[config.mk]
export PLATFORM = ihp-sg13g2
export DESIGN_NAME = time_display_scan
export DESIGN_NICKNAME = d
export VERILOG_FILES = /design/src/rtl/time_display_scan_pkg.sv /design/src/rtl/time_display_scan_seg7.sv /design/src/rtl/time_display_scan.sv
export SDC_FILE = /design/constraint.sdc
export NUM_CORES = 1
export LEC_CHECK = 0
export ABC_AREA = 1
export BUFFER_PORTS_ARGS = -buffer_cell sg13g2_buf_4
export CAP_MARGIN = 0
export CORE_UTILIZATION = 50
export DETAILED_ROUTE_END_ITERATION = 6
export GPL_TIMING_DRIVEN = 0
export PLACE_DENSITY = 0.76
export SLEW_MARGIN = 20
export SYNTH_ARGS = -nofsm -noshare
export SYNTH_HDL_FRONTEND = slang
export SYNTH_SLANG_ARGS = --single-unit
[constraint.sdc]
create_clock -name clk -period 2.05 [get_ports clk]
set_input_delay 0.205 -clock clk [delete_from_list [all_inputs] [get_ports clk]]
set_output_delay 0.205 -clock clk [all_outputs]
set_load 0.005 [all_outputs]
[src/rtl/time_display_scan_pkg.sv]
// ---------------------------------------------------------------------------
// time_display_scan_pkg
// Shared constants for the multiplexed six-digit time display:
//   - SEG_* glyphs, active-high, bit0 = segment a ... bit6 = segment g
//   - display geometry (digit count, decimal-point mask, all-off pin levels)
//   - helper that selects one BCD nibble out of the packed {h,m,s} word
// ---------------------------------------------------------------------------
package time_display_scan_pkg;

  localparam int NUM_DIGITS = 6;

  // Digits 2 and 4 carry the point, giving hh.mm.ss.
  localparam logic [5:0] DP_MASK = 6'b010100;

  localparam logic [6:0] SEG_0    = 7'b0111111;
  localparam logic [6:0] SEG_1    = 7'b0000110;
  localparam logic [6:0] SEG_2    = 7'b1011011;
  localparam logic [6:0] SEG_3    = 7'b1001111;
  localparam logic [6:0] SEG_4    = 7'b1100110;
  localparam logic [6:0] SEG_5    = 7'b1101101;
  localparam logic [6:0] SEG_6    = 7'b1111101;
  localparam logic [6:0] SEG_7    = 7'b0000111;
  localparam logic [6:0] SEG_8    = 7'b1111111;
  localparam logic [6:0] SEG_9    = 7'b1101111;
  localparam logic [6:0] SEG_DASH = 7'b1000000;

  // Pin levels with everything dark (all signals active-low).
  localparam logic [5:0] AN_OFF_N  = 6'h3F;
  localparam logic [6:0] SEG_OFF_N = 7'h7F;

  typedef logic [2:0] digit_idx_t;

  localparam digit_idx_t LAST_DIGIT = 3'(NUM_DIGITS - 1);

  // Digit 0 is the seconds ones nibble, digit 5 the hours tens nibble.
  function automatic logic [3:0] digit_nibble(input logic [23:0] hms,
                                              input digit_idx_t  d);
    logic [3:0] nib;
    case (d)
      3'd0:    nib = hms[3:0];
      3'd1:    nib = hms[7:4];
      3'd2:    nib = hms[11:8];
      3'd3:    nib = hms[15:12];
      3'd4:    nib = hms[19:16];
      3'd5:    nib = hms[23:20];
      default: nib = 4'd0;
    endcase
    return nib;
  endfunction

endpackage

[src/rtl/time_display_scan_seg7.sv]
// ---------------------------------------------------------------------------
// bcd_to_seg7
// Combinational BCD nibble to active-low 7-segment pattern.
//   nibble  in  4  BCD digit; values above 9 render as a dash
//   seg_n   out 7  active-low segments, bit0 = a ... bit6 = g
// ---------------------------------------------------------------------------
module bcd_to_seg7
  import time_display_scan_pkg::*;
(
  input  logic [3:0] nibble,
  output logic [6:0] seg_n
);

  // Glyph lookup; the table is active-high so invert for the pins.
  always_comb begin
    seg_n = ~SEG_DASH;
    case (nibble)
      4'd0:    seg_n = ~SEG_0;
      4'd1:    seg_n = ~SEG_1;
      4'd2:    seg_n = ~SEG_2;
      4'd3:    seg_n = ~SEG_3;
      4'd4:    seg_n = ~SEG_4;
      4'd5:    seg_n = ~SEG_5;
      4'd6:    seg_n = ~SEG_6;
      4'd7:    seg_n = ~SEG_7;
      4'd8:    seg_n = ~SEG_8;
      4'd9:    seg_n = ~SEG_9;
      default: seg_n = ~SEG_DASH;
    endcase
  end

endmodule

[src/rtl/time_display_scan.sv]
// ---------------------------------------------------------------------------
// time_display_scan
// Time-multiplexes six packed-BCD time digits onto one shared 7-segment bus.
// The time is captured once per frame into shadow registers so a frame never
// mixes old and new values. Each digit slot starts with a short all-off
// window to suppress ghosting on the shared segment lines.
//   clk         in   1  clock
//   resetn      in   1  asynchronous active-low reset
//   h, m, s     in   8  hours / minutes / seconds, packed BCD
//   an_n        out  6  digit enables, active-low (bit0 = s ones, bit5 = h tens)
//   seg_n       out  7  segments, active-low (bit0 = a ... bit6 = g)
//   dp_n        out  1  decimal point, active-low
//   frame_tick  out  1  one-cycle pulse after the shadow registers reload
// ---------------------------------------------------------------------------
module time_display_scan
  import time_display_scan_pkg::*;
#(
  parameter int SCAN_DIV  = 50000,
  parameter int BLANK_CYC = 16
) (
  input  logic       clk,
  input  logic       resetn,
  input  logic [7:0] h,
  input  logic [7:0] m,
  input  logic [7:0] s,
  output logic [5:0] an_n,
  output logic [6:0] seg_n,
  output logic       dp_n,
  output logic       frame_tick
);

  localparam int P_W = (SCAN_DIV > 1) ? $clog2(SCAN_DIV) : 1;
  localparam logic [P_W-1:0] P_MAX     = P_W'(SCAN_DIV - 1);
  localparam logic [P_W-1:0] BLANK_VAL = P_W'(BLANK_CYC);

  logic [P_W-1:0] p_r;
  digit_idx_t     d_r;
  logic [23:0]    shadow_r;

  logic           slot_end_s;
  logic           frame_end_s;
  logic           blank_s;
  logic [3:0]     nibble_s;
  logic [6:0]     seg_dec_s;
  logic [5:0]     an_next_s;
  logic [6:0]     seg_next_s;
  logic           dp_next_s;

  assign slot_end_s  = (p_r == P_MAX);
  assign frame_end_s = slot_end_s && (d_r == LAST_DIGIT);
  assign blank_s     = (p_r < BLANK_VAL);
  assign nibble_s    = digit_nibble(shadow_r, d_r);

  bcd_to_seg7 u_dec (
    .nibble (nibble_s),
    .seg_n  (seg_dec_s)
  );

  // Prescaler and digit index: the index advances on each prescaler wrap.
  always_ff @(posedge clk or negedge resetn) begin
    if (!resetn) begin
      p_r <= '0;
      d_r <= 3'd0;
    end else if (slot_end_s) begin
      p_r <= '0;
      d_r <= (d_r == LAST_DIGIT) ? 3'd0 : d_r + 3'd1;
    end else begin
      p_r <= p_r + P_W'(1);
    end
  end

  // Shadow capture on the last cycle of the frame; the new value is on
  // display from the first slot of the next frame.
  always_ff @(posedge clk or negedge resetn) begin
    if (!resetn) begin
      shadow_r <= 24'd0;
    end else if (frame_end_s) begin
      shadow_r <= {h, m, s};
    end else begin
      shadow_r <= shadow_r;
    end
  end

  // Next pin levels from the current slot position.
  always_comb begin
    an_next_s  = AN_OFF_N;
    seg_next_s = SEG_OFF_N;
    dp_next_s  = 1'b1;
    if (blank_s) begin
      an_next_s  = AN_OFF_N;
      seg_next_s = SEG_OFF_N;
      dp_next_s  = 1'b1;
    end else begin
      an_next_s  = ~(6'b000001 << d_r);
      seg_next_s = seg_dec_s;
      dp_next_s  = ~DP_MASK[d_r];
    end
  end

  // Output registers: pins lag the slot position by one cycle.
  always_ff @(posedge clk or negedge resetn) begin
    if (!resetn) begin
      an_n       <= AN_OFF_N;
      seg_n      <= SEG_OFF_N;
      dp_n       <= 1'b1;
      frame_tick <= 1'b0;
    end else begin
      an_n       <= an_next_s;
      seg_n      <= seg_next_s;
      dp_n       <= dp_next_s;
      frame_tick <= frame_end_s;
    end
  end

endmodule

==> results of run 1 <==
-- cell usage after synthesis --
library cell	instances
sg13g2_a22oi_1	9
sg13g2_xnor2_1	5
sg13g2_nand2_2	1
sg13g2_a221oi_1	1
sg13g2_nor2_2	1
sg13g2_nand3_1	8
sg13g2_and2_1	3
sg13g2_a21oi_1	6
sg13g2_dfrbpq_1	58
sg13g2_mux2_1	24
sg13g2_buf_2	3
sg13g2_nor4_1	3
sg13g2_nor3_2	3
sg13g2_nand2_1	15
sg13g2_nor2_1	18
sg13g2_nand4_1	3
sg13g2_o21ai_1	5
sg13g2_xor2_1	3
sg13g2_nor3_1	11
sg13g2_inv_1	37
sg13g2_nor2b_1	9
-- layout by cell type, fill, tap and decap left out --
cell type        netlist  routed
sg13g2_buf_8           0      16
sg13g2_nor3_2          3       3
sg13g2_nor2b_1         9       9
sg13g2_nor4_1          3       3
sg13g2_nand2_2         1       1
sg13g2_nor2_1         18      18
sg13g2_a221oi_1        1       1
sg13g2_mux2_1         24      24
sg13g2_buf_4           0      41
sg13g2_a22oi_1         9       9
sg13g2_o21ai_1         5       5
sg13g2_nand3_1         8       8
sg13g2_nand2_1        15      15
sg13g2_a21oi_1         6       6
sg13g2_nor3_1         11      11
sg13g2_xor2_1          3       3
sg13g2_dfrbpq_1       58      58
sg13g2_nor2_2          1       1
sg13g2_and2_1          3       3
sg13g2_buf_1           0      13
sg13g2_buf_2           3       3
sg13g2_nand4_1         3       3
sg13g2_inv_1          37      43
sg13g2_xnor2_1         5       5
-- layer usage --
layer | track usage, % | part of all wire, % | up-vias | wire [um]
Metal5 | 0 | 0 | - | 0
Metal4 | 0 | 0.51 | 0 | 35
Metal3 | 9.33 | 44 | 16 | 3020
Metal2 | 15.5 | 55 | 765 | 3800
Metal1 | - | - | 943 | -
-- final timing paths --
check	startpoint	endpoint	slack [ns]	cells after the start
max in group asynchronous	resetn	seg_n[0]	1.15	5
min in group asynchronous	resetn	seg_n[3]	0.36	3
max reg2reg	p_r[0]	p_r[15]	0.41	9
min	m[4]	shadow_r[12]	0.06	2
min reg2reg	p_r[1]	p_r[1]	0.28	1
max	p_r[0]	p_r[15]	0.41	9
-- final cells by class --
cell class,count,area (um2)
timing repair buffer,53,675
fill,402,2940
buffer,3,27.2
clock buffer,17,392
inverter,37,201
multi-input combinational,128,1420
sequential,58,2840
clock inverter,6,32.7
-- flip-flops by register name (all words and copies together), names as in the netlist --
| register | cells |
|---|---|
| an_n | 6 |
| d_r | 3 |
| dp_n | 1 |
| frame_tick | 1 |
| p_r | 16 |
| seg_n | 7 |
| shadow_r | 24 |
-- power by group through the flow --
stage / clock network (mW) / registers [mW] / logic [mW]
global placement: 0 / 1.52 / 0.0395
detailed placement: 0 / 1.52 / 0.0452
CTS: 0.922 / 1.50 / 0.0453
floorplan: 0 / 1.52 / 0.0000203
finish: 0.908 / 1.50 / 0.0446
global route: 0.967 / 1.50 / 0.0489
-- cell families (layout without fill, tap and decap cells) --
logic type	Yosys count	in the layout	share of synthesized area, %
muxes	24	24	9.70
and+or+nand+nor	75	75	14.6
buffers and inverters	40	116	5.09
AOI/OAI and AO/OA	21	21	4.72
DFF	58	58	63.3
xor gates and xnor gates	8	8	2.59
-- worst max-delay path: stages, from the launching register on --
cell and delay [ns]:
sg13g2_dfrbpq_1 0.21, sg13g2_nand2_2 0.09, sg13g2_nor3_2 0.16, sg13g2_nand4_1 0.24
sg13g2_nor3_2 0.17, sg13g2_nand3_1 0.20, sg13g2_nor3_2 0.20, sg13g2_nand3_1 0.14
sg13g2_nand3_1 0.07, sg13g2_nand2_1 0.05
-- stage by stage --
| step | area (um2) | utilization, % | hold WS (ns) | total power, mW | cells |
|---|---|---|---|---|---|
| floorplan | 4490 | - | 0.258 | 1.52 | 226 |
| global placement | 5070 | 59.4 | 0.267 | 1.56 | 266 |
| detailed placement | 5170 | 60.5 | 0.270 | 1.56 | 279 |
| CTS | 5590 | 65.5 | 0.0581 | 2.47 | 302 |
| global route | 5590 | 65.5 | 0.0381 | 2.52 | 302 |
| finish | 5590 | 65.5 | 0.0637 | 2.46 | 302 |
==> flow_results.xml, run 1 <==
<?xml version="1.0" encoding="UTF-8"?>
<metrics>
  <group name="pwr">
    <metric name="p_int" unit="mW">2.12</metric>
    <metric name="power.switching" unit="mW">0.332</metric>
    <metric name="p_seq_share" unit="%">61.2</metric>
    <metric name="leakage_power_of_the_design" unit="nW">225</metric>
    <metric name="vdd.ir_drop.worst" unit="mV">5.65</metric>
    <metric name="powerDensity" unit="mW/mm2">439</metric>
    <metric name="power.combinational.fraction" unit="%">1.8</metric>
    <metric name="clock_share_of_power" unit="%">37.0</metric>
    <metric name="netSwitchingFraction" unit="%">13.5</metric>
  </group>
  <group name="place">
    <metric name="place_congestion" unit="">0.490</metric>
    <metric name="dp_worst_setup_slack" unit="ns">0.411</metric>
    <metric name="detailedPlacementHpwl" unit="mm">5.25</metric>
    <metric name="place.port_buffers" unit="">40</metric>
  </group>
  <group name="drt">
    <metric name="vias" unit="">1724</metric>
    <metric name="remaining_antenna_violation_count" unit="">0</metric>
    <metric name="number_of_vias_per_cell_after_detailed_routing" unit="">5.71</metric>
    <metric name="detailedRoute.firstPassIterationCount" unit="">4</metric>
    <metric name="routed_wire_length_per_instance" unit="um">22.7</metric>
    <metric name="post-route-drc-count" unit="">0</metric>
    <metric name="dr.first_iter.drc_count" unit="">39</metric>
    <metric name="drt-total-wl" unit="mm">6.85</metric>
  </group>
  <group name="synthesis">
    <metric name="post_synth_main_area_contributors" unit="">sg13g2_dfrbpq_1 (63%), sg13g2_mux2_1 (9.7%), sg13g2_inv_1 (4.5%)</metric>
    <metric name="netlist_area" unit="mm2">0.00449</metric>
    <metric name="syn_avg_cell_area" unit="um2">19.9</metric>
    <metric name="synth_area_leader_cell" unit="">sg13g2_dfrbpq_1</metric>
    <metric name="synth_fp_nets" unit="">252</metric>
    <metric name="synth.yosys.seq_area_share" unit="%">63.3</metric>
    <metric name="synth-seq-cells" unit="">58</metric>
    <metric name="yosys_warnings" unit="">1</metric>
    <metric name="synth_top_cell_area_share" unit="%">63.3</metric>
    <metric name="ys_types" unit="">21</metric>
    <metric name="synth_cells" unit="">226</metric>
  </group>
  <group name="global_routing">
    <metric name="grt_util_all_layers" unit="%">6.01</metric>
    <metric name="grt_pass1_wl" unit="mm">11.0</metric>
    <metric name="maximum_number_of_pins_on_one_net_before_global_route_repair" unit="">17</metric>
    <metric name="via_count_of_the_first_global_routing_pass" unit="">1823</metric>
    <metric name="antenna_found_initial" unit="">0</metric>
    <metric name="globalRouteOverflowTotal" unit="">0</metric>
  </group>
  <group name="timing">
    <metric name="pins_over_their_fanout_limit" unit="">1</metric>
    <metric name="slew_headroom" unit="%">85.1</metric>
    <metric name="clock.fmax" unit="MHz">610</metric>
    <metric name="rsz0062_at_grt" unit="">no</metric>
    <metric name="min_period_over_period" unit="%">79.9</metric>
    <metric name="setup-violations-final" unit="">0</metric>
    <metric name="hold_viol" unit="">0</metric>
    <metric name="layout_min_cycle_time" unit="ns">1.64</metric>
    <metric name="tightest_slew" unit="ns">0.374</metric>
    <metric name="finalMaxSlewViolations" unit="">0</metric>
    <metric name="timing.final.ws_setup" unit="ns">0.411</metric>
    <metric name="fin_setup_tns" unit="ns">0</metric>
    <metric name="fin_worst_skew" unit="ns">0.00311</metric>
  </group>
  <group name="cts">
    <metric name="numClockSinks" unit="">58</metric>
    <metric name="clock_tree.htree_level_count" unit="">4</metric>
    <metric name="tritoncts_clock_tree" unit="">done</metric>
    <metric name="clk_latency" unit="ns">0.33</metric>
    <metric name="clk_pin_slew_worst_setup_hold_paths" unit="ns">0.03</metric>
    <metric name="cts_buffers" unit="">17</metric>
    <metric name="cts-resized-gates" unit="">0</metric>
    <metric name="post_cts.repair.setup_buffers" unit="">0</metric>
    <metric name="clock_buffer_depth" unit="">2</metric>
    <metric name="post_cts_hold_buffer_count" unit="">0</metric>
    <metric name="ctsRootBufferMaster" unit="">sg13g2_buf_4</metric>
  </group>
  <group name="outcome">
    <metric name="run_status" unit="">complete, but fails checks</metric>
    <metric name="failed_checks" unit="">max-fanout violations</metric>
  </group>
  <group name="floorplanning">
    <metric name="floorplan.tapcells" unit="">0</metric>
    <metric name="design.die.area" unit="mm2">0.0168</metric>
    <metric name="pin_count" unit="">41</metric>
    <metric name="die_width" unit="um">130</metric>
    <metric name="placementRows" unit="">24</metric>
    <metric name="die-height" unit="um">130</metric>
    <metric name="starting_utilization_of_the_core_area" unit="%">52.6</metric>
    <metric name="coreArea" unit="mm2">0.00853</metric>
  </group>
  <group name="final_layout">
    <metric name="final_layout_size_suffix_gt1_share" unit="%">21.5</metric>
    <metric name="nets" unit="">324</metric>
    <metric name="layout-area-overhead-vs-synth" unit="%">24.5</metric>
    <metric name="antennaDiodeCount" unit="">0</metric>
  </group>
  <group name="critical_path">
    <metric name="setup_crit_path_kind" unit="">flip-flop to flip-flop</metric>
    <metric name="critical_path_arrival" unit="ns">1.85</metric>
    <metric name="crit_path_start_kind" unit="">flip-flop</metric>
    <metric name="worstPathRequired" unit="ns">2.26</metric>
    <metric name="cp-end-kind" unit="">flip-flop</metric>
    <metric name="cp_max_fo" unit="">5</metric>
  </group>
  <group name="worst_hold_path">
    <metric name="min_path_type" unit="">input pin to flip-flop</metric>
  </group>
  <group name="job">
    <metric name="maxCapViolations" unit="">0</metric>
  </group>
</metrics>
(Power assumes the default switching activity.)
==> inputs of run 2 (changes only) <==
--- a/config.mk
+++ b/config.mk
@@ -11,7 +11,7 @@
 export CORE_UTILIZATION = 50
 export DETAILED_ROUTE_END_ITERATION = 6
 export GPL_TIMING_DRIVEN = 0
-export PLACE_DENSITY = 0.76
+export PLACE_DENSITY = 0.79
 export SLEW_MARGIN = 20
 export SYNTH_ARGS = -nofsm -noshare
 export SYNTH_HDL_FRONTEND = slang
==> constraint.sdc (replaced) <==
create_clock -name clk -period 1.5 [get_ports clk]
set_input_delay 0.15 -clock clk [delete_from_list [all_inputs] [get_ports clk]]
set_output_delay 0.15 -clock clk [all_outputs]
set_load 0.005 [all_outputs]
==> run 2 against run 1 <==
The run still ends with max-fanout violations unresolved. Power increased by 38%. Combinational power rose by 110%. Flip-flop and latch count unchanged. Via count increased by 15%. Global-route usage up 0.27 points. Utilization is 7.4 points higher. Die area did not move. Non-clock buffer count grew 46. Worst setup slack got worse by 0.38 ns. Worst hold slack worse by 0.042 ns. Critical path type unchanged. Critical endpoint is now p_r[12].
==> flow_results.xml, run 2 (synthesis gave the netlist of run 1 again) <==
<?xml version="1.0" encoding="UTF-8"?>
<metrics>
  <group name="outcome">
    <metric name="run_status" unit="">complete, but fails checks</metric>
    <metric name="failed_checks" unit="">max-fanout violations</metric>
  </group>
  <group name="critical_path">
    <metric name="regToRegSetupSlack" unit="ns">0.03</metric>
    <metric name="timing.rr.end" unit="">p_r[12]</metric>
    <metric name="cp_max_fo" unit="">3</metric>
    <metric name="r2r_start" unit="">p_r[0]</metric>
    <metric name="worst_setup_path_startpoint" unit="">p_r[0]</metric>
    <metric name="cp-end-kind" unit="">flip-flop</metric>
    <metric name="critical_path_arrival" unit="ns">1.67</metric>
    <metric name="worstPathRequired" unit="ns">1.70</metric>
    <metric name="ff2ff_path_depth" unit="">10</metric>
    <metric name="setup_crit_path_kind" unit="">flip-flop to flip-flop</metric>
    <metric name="crit_path_start_kind" unit="">flip-flop</metric>
  </group>
  <group name="final_layout">
    <metric name="nets" unit="">370</metric>
    <metric name="largest_reg_flops" unit="">24</metric>
    <metric name="final-seq-area" unit="mm2">0.00285</metric>
    <metric name="final_util" unit="%">72.9</metric>
    <metric name="antennaDiodeCount" unit="">0</metric>
    <metric name="layout.cells.most_common" unit="">sg13g2_dfrbpq_1</metric>
    <metric name="multi_input_area" unit="mm2">0.00147</metric>
    <metric name="mostFrequentLayoutCells" unit="">sg13g2_dfrbpq_1 (52), sg13g2_inv_1 (41), sg13g2_buf_4 (41)</metric>
    <metric name="fill_cells" unit="">342</metric>
    <metric name="layout-area-overhead-vs-synth" unit="%">38.5</metric>
    <metric name="reg.largest.list" unit="">shadow_r (24), p_r (16), seg_n (7)</metric>
    <metric name="final_layout_size_suffix_gt1_share" unit="%">24.1</metric>
    <metric name="top_register" unit="">shadow_r</metric>
  </group>
  <group name="drt">
    <metric name="number_of_vias_per_cell_after_detailed_routing" unit="">5.71</metric>
    <metric name="remaining_antenna_violation_count" unit="">0</metric>
    <metric name="dr_wl_metal3" unit="mm">3.34</metric>
    <metric name="vias" unit="">1987</metric>
    <metric name="routed_wire_length_per_instance" unit="um">24.2</metric>
    <metric name="routedLengthmetal2" unit="mm">4.86</metric>
    <metric name="post-route-drc-count" unit="">0</metric>
    <metric name="drt-total-wl" unit="mm">8.42</metric>
    <metric name="dr.first_iter.drc_count" unit="">119</metric>
    <metric name="metal4_length" unit="um">227</metric>
    <metric name="detailedRoute.firstPassIterationCount" unit="">4</metric>
  </group>
  <group name="timing">
    <metric name="setup-violations-final" unit="">0</metric>
    <metric name="rsz0062_at_grt" unit="">yes</metric>
    <metric name="clock.fmax" unit="MHz">680</metric>
    <metric name="pins_over_their_fanout_limit" unit="">1</metric>
    <metric name="fin_worst_skew" unit="ns">0.00222</metric>
    <metric name="tightest_slew" unit="ns">0.239</metric>
    <metric name="slew_headroom" unit="%">90.5</metric>
    <metric name="fin_setup_tns" unit="ns">0</metric>
    <metric name="min_period_over_period" unit="%">98.0</metric>
    <metric name="finalMaxSlewViolations" unit="">0</metric>
    <metric name="hold_viol" unit="">0</metric>
    <metric name="layout_min_cycle_time" unit="ns">1.47</metric>
  </group>
  <group name="pwr">
    <metric name="leakage_power_of_the_design" unit="nW">202</metric>
    <metric name="powerDensity" unit="mW/mm2">546</metric>
    <metric name="vdd.ir_drop.worst" unit="mV">10.4</metric>
  </group>
  <group name="floorplanning">
    <metric name="pin_count" unit="">41</metric>
    <metric name="starting_utilization_of_the_core_area" unit="%">52.6</metric>
    <metric name="die-height" unit="um">130</metric>
    <metric name="placementRows" unit="">24</metric>
    <metric name="die_width" unit="um">130</metric>
    <metric name="coreArea" unit="mm2">0.00853</metric>
    <metric name="design.die.area" unit="mm2">0.0168</metric>
    <metric name="floorplan.tapcells" unit="">0</metric>
  </group>
  <group name="global_routing">
    <metric name="antenna_found_initial" unit="">0</metric>
    <metric name="via_count_of_the_first_global_routing_pass" unit="">1934</metric>
    <metric name="gr-max-usage-layer" unit="">Metal2</metric>
    <metric name="grt_util_metal3" unit="%">10.3</metric>
    <metric name="maximum_number_of_pins_on_one_net_before_global_route_repair" unit="">17</metric>
    <metric name="grt_pass1_wl" unit="mm">11.5</metric>
    <metric name="grt_util_metal4" unit="%">0</metric>
    <metric name="globalRouteOverflowTotal" unit="">0</metric>
    <metric name="groute.layer.metal2.usage" unit="%">15.5</metric>
    <metric name="grt_util_all_layers" unit="%">6.28</metric>
  </group>
  <group name="place">
    <metric name="place_congestion" unit="">0.501</metric>
    <metric name="place.port_buffers" unit="">40</metric>
    <metric name="detailedPlacementHpwl" unit="mm">5.39</metric>
  </group>
  <group name="worst_hold_path">
    <metric name="min_path_type" unit="">input pin to flip-flop</metric>
    <metric name="hold-path-endpoint" unit="">shadow_r[3]</metric>
    <metric name="min_path_cells" unit="">2</metric>
    <metric name="worst_hold_startpoint" unit="">s[3]</metric>
  </group>
  <group name="cts">
    <metric name="clk_latency" unit="ns">0.33</metric>
    <metric name="clock_tree.htree_level_count" unit="">4</metric>
    <metric name="ctsRootBufferMaster" unit="">sg13g2_buf_4</metric>
    <metric name="numClockSinks" unit="">58</metric>
    <metric name="cts_buffers" unit="">17</metric>
    <metric name="clock_buffer_depth" unit="">2</metric>
    <metric name="tritoncts_clock_tree" unit="">done</metric>
    <metric name="clk_pin_slew_worst_setup_hold_paths" unit="ns">0.03</metric>
  </group>
  <group name="job">
    <metric name="maxCapViolations" unit="">0</metric>
  </group>
</metrics>
[run 2: report_power, final]
| part | internal (mW) | total (mW) | switching, mW |
|---|---|---|---|
| clock network | 0.813 | 1.25 | 0.432 |
| registers | 2.06 | 2.06 | 0 |
| logic | 0.0605 | 0.0945 | 0.0340 |
[run 2: final cells by class]
type                       instances  share of cell area [%]
multi-input combinational        128                    23.6
clock buffer                      17                    6.30
buffer                             3                   0.904
timing repair buffer              99                    19.5
sequential                        58                    45.8
inverter                          37                    3.30
clock inverter                     6                   0.525
[run 2: metrics by stage]
step | setup WS, ns | cell area, um2 | instances | power, mW | hold WS [ns]
after floorplan | 0.131 | 4490 | 226 | 2.07 | 0.247
after global routing | -0.0734 | 6220 | 348 | 3.49 | -0.00266
after global placement | -0.0314 | 5070 | 266 | 2.13 | 0.267
after detailed placement | -0.176 | 5170 | 279 | 2.13 | 0.273
final | 0.0294 | 6220 | 348 | 3.40 | 0.0213
after CTS | 0.00164 | 5650 | 310 | 3.38 | 0.00156
[run 2: repair_timing]
| action | 4_1_cts | 5_1_grt |
|---|---|---|
| setup buffers | 8 | 20 |
| endpoints found under the hold margin | 0 | 19 |
| resized for setup | 2 | 23 |
| setup endpoints to repair | 20 | 26 |
| pin swaps | 4 | 11 |
| hold buffers | 0 | 19 |
[run 2: how the worst max path moves through the flow]
stage / to / slack, ns / cells past startpoint
finish: p_r[12] / 0.03 / 10
global route: p_r[12] / -0.07 / 10
CTS: shadow_r[13] / 0.002 / 9
detailed placement: shadow_r[13] / -0.18 / 9
global placement: p_r[15] / -0.03 / 9
floorplan: p_r[15] / 0.13 / 9
[run 2: routing by layer]
layer | up-vias | share of wire, %
Metal3 | 42 | 40
Metal1 | 1035 | -
Metal2 | 910 | 58
Metal4 | 0 | 2.7
Metal5 | - | 0
[run 2: worst max-delay path: stages, from the launching register on]
cell	delay (ns)
sg13g2_dfrbpq_2	0.20
sg13g2_nand2_2	0.07
sg13g2_nor3_2	0.10
sg13g2_nand4_1	0.19
sg13g2_nor3_2	0.16
sg13g2_nand3_1	0.15
sg13g2_buf_1	0.10
sg13g2_buf_1	0.07
sg13g2_buf_1	0.08
sg13g2_o21ai_1	0.10
sg13g2_nor2b_1	0.12
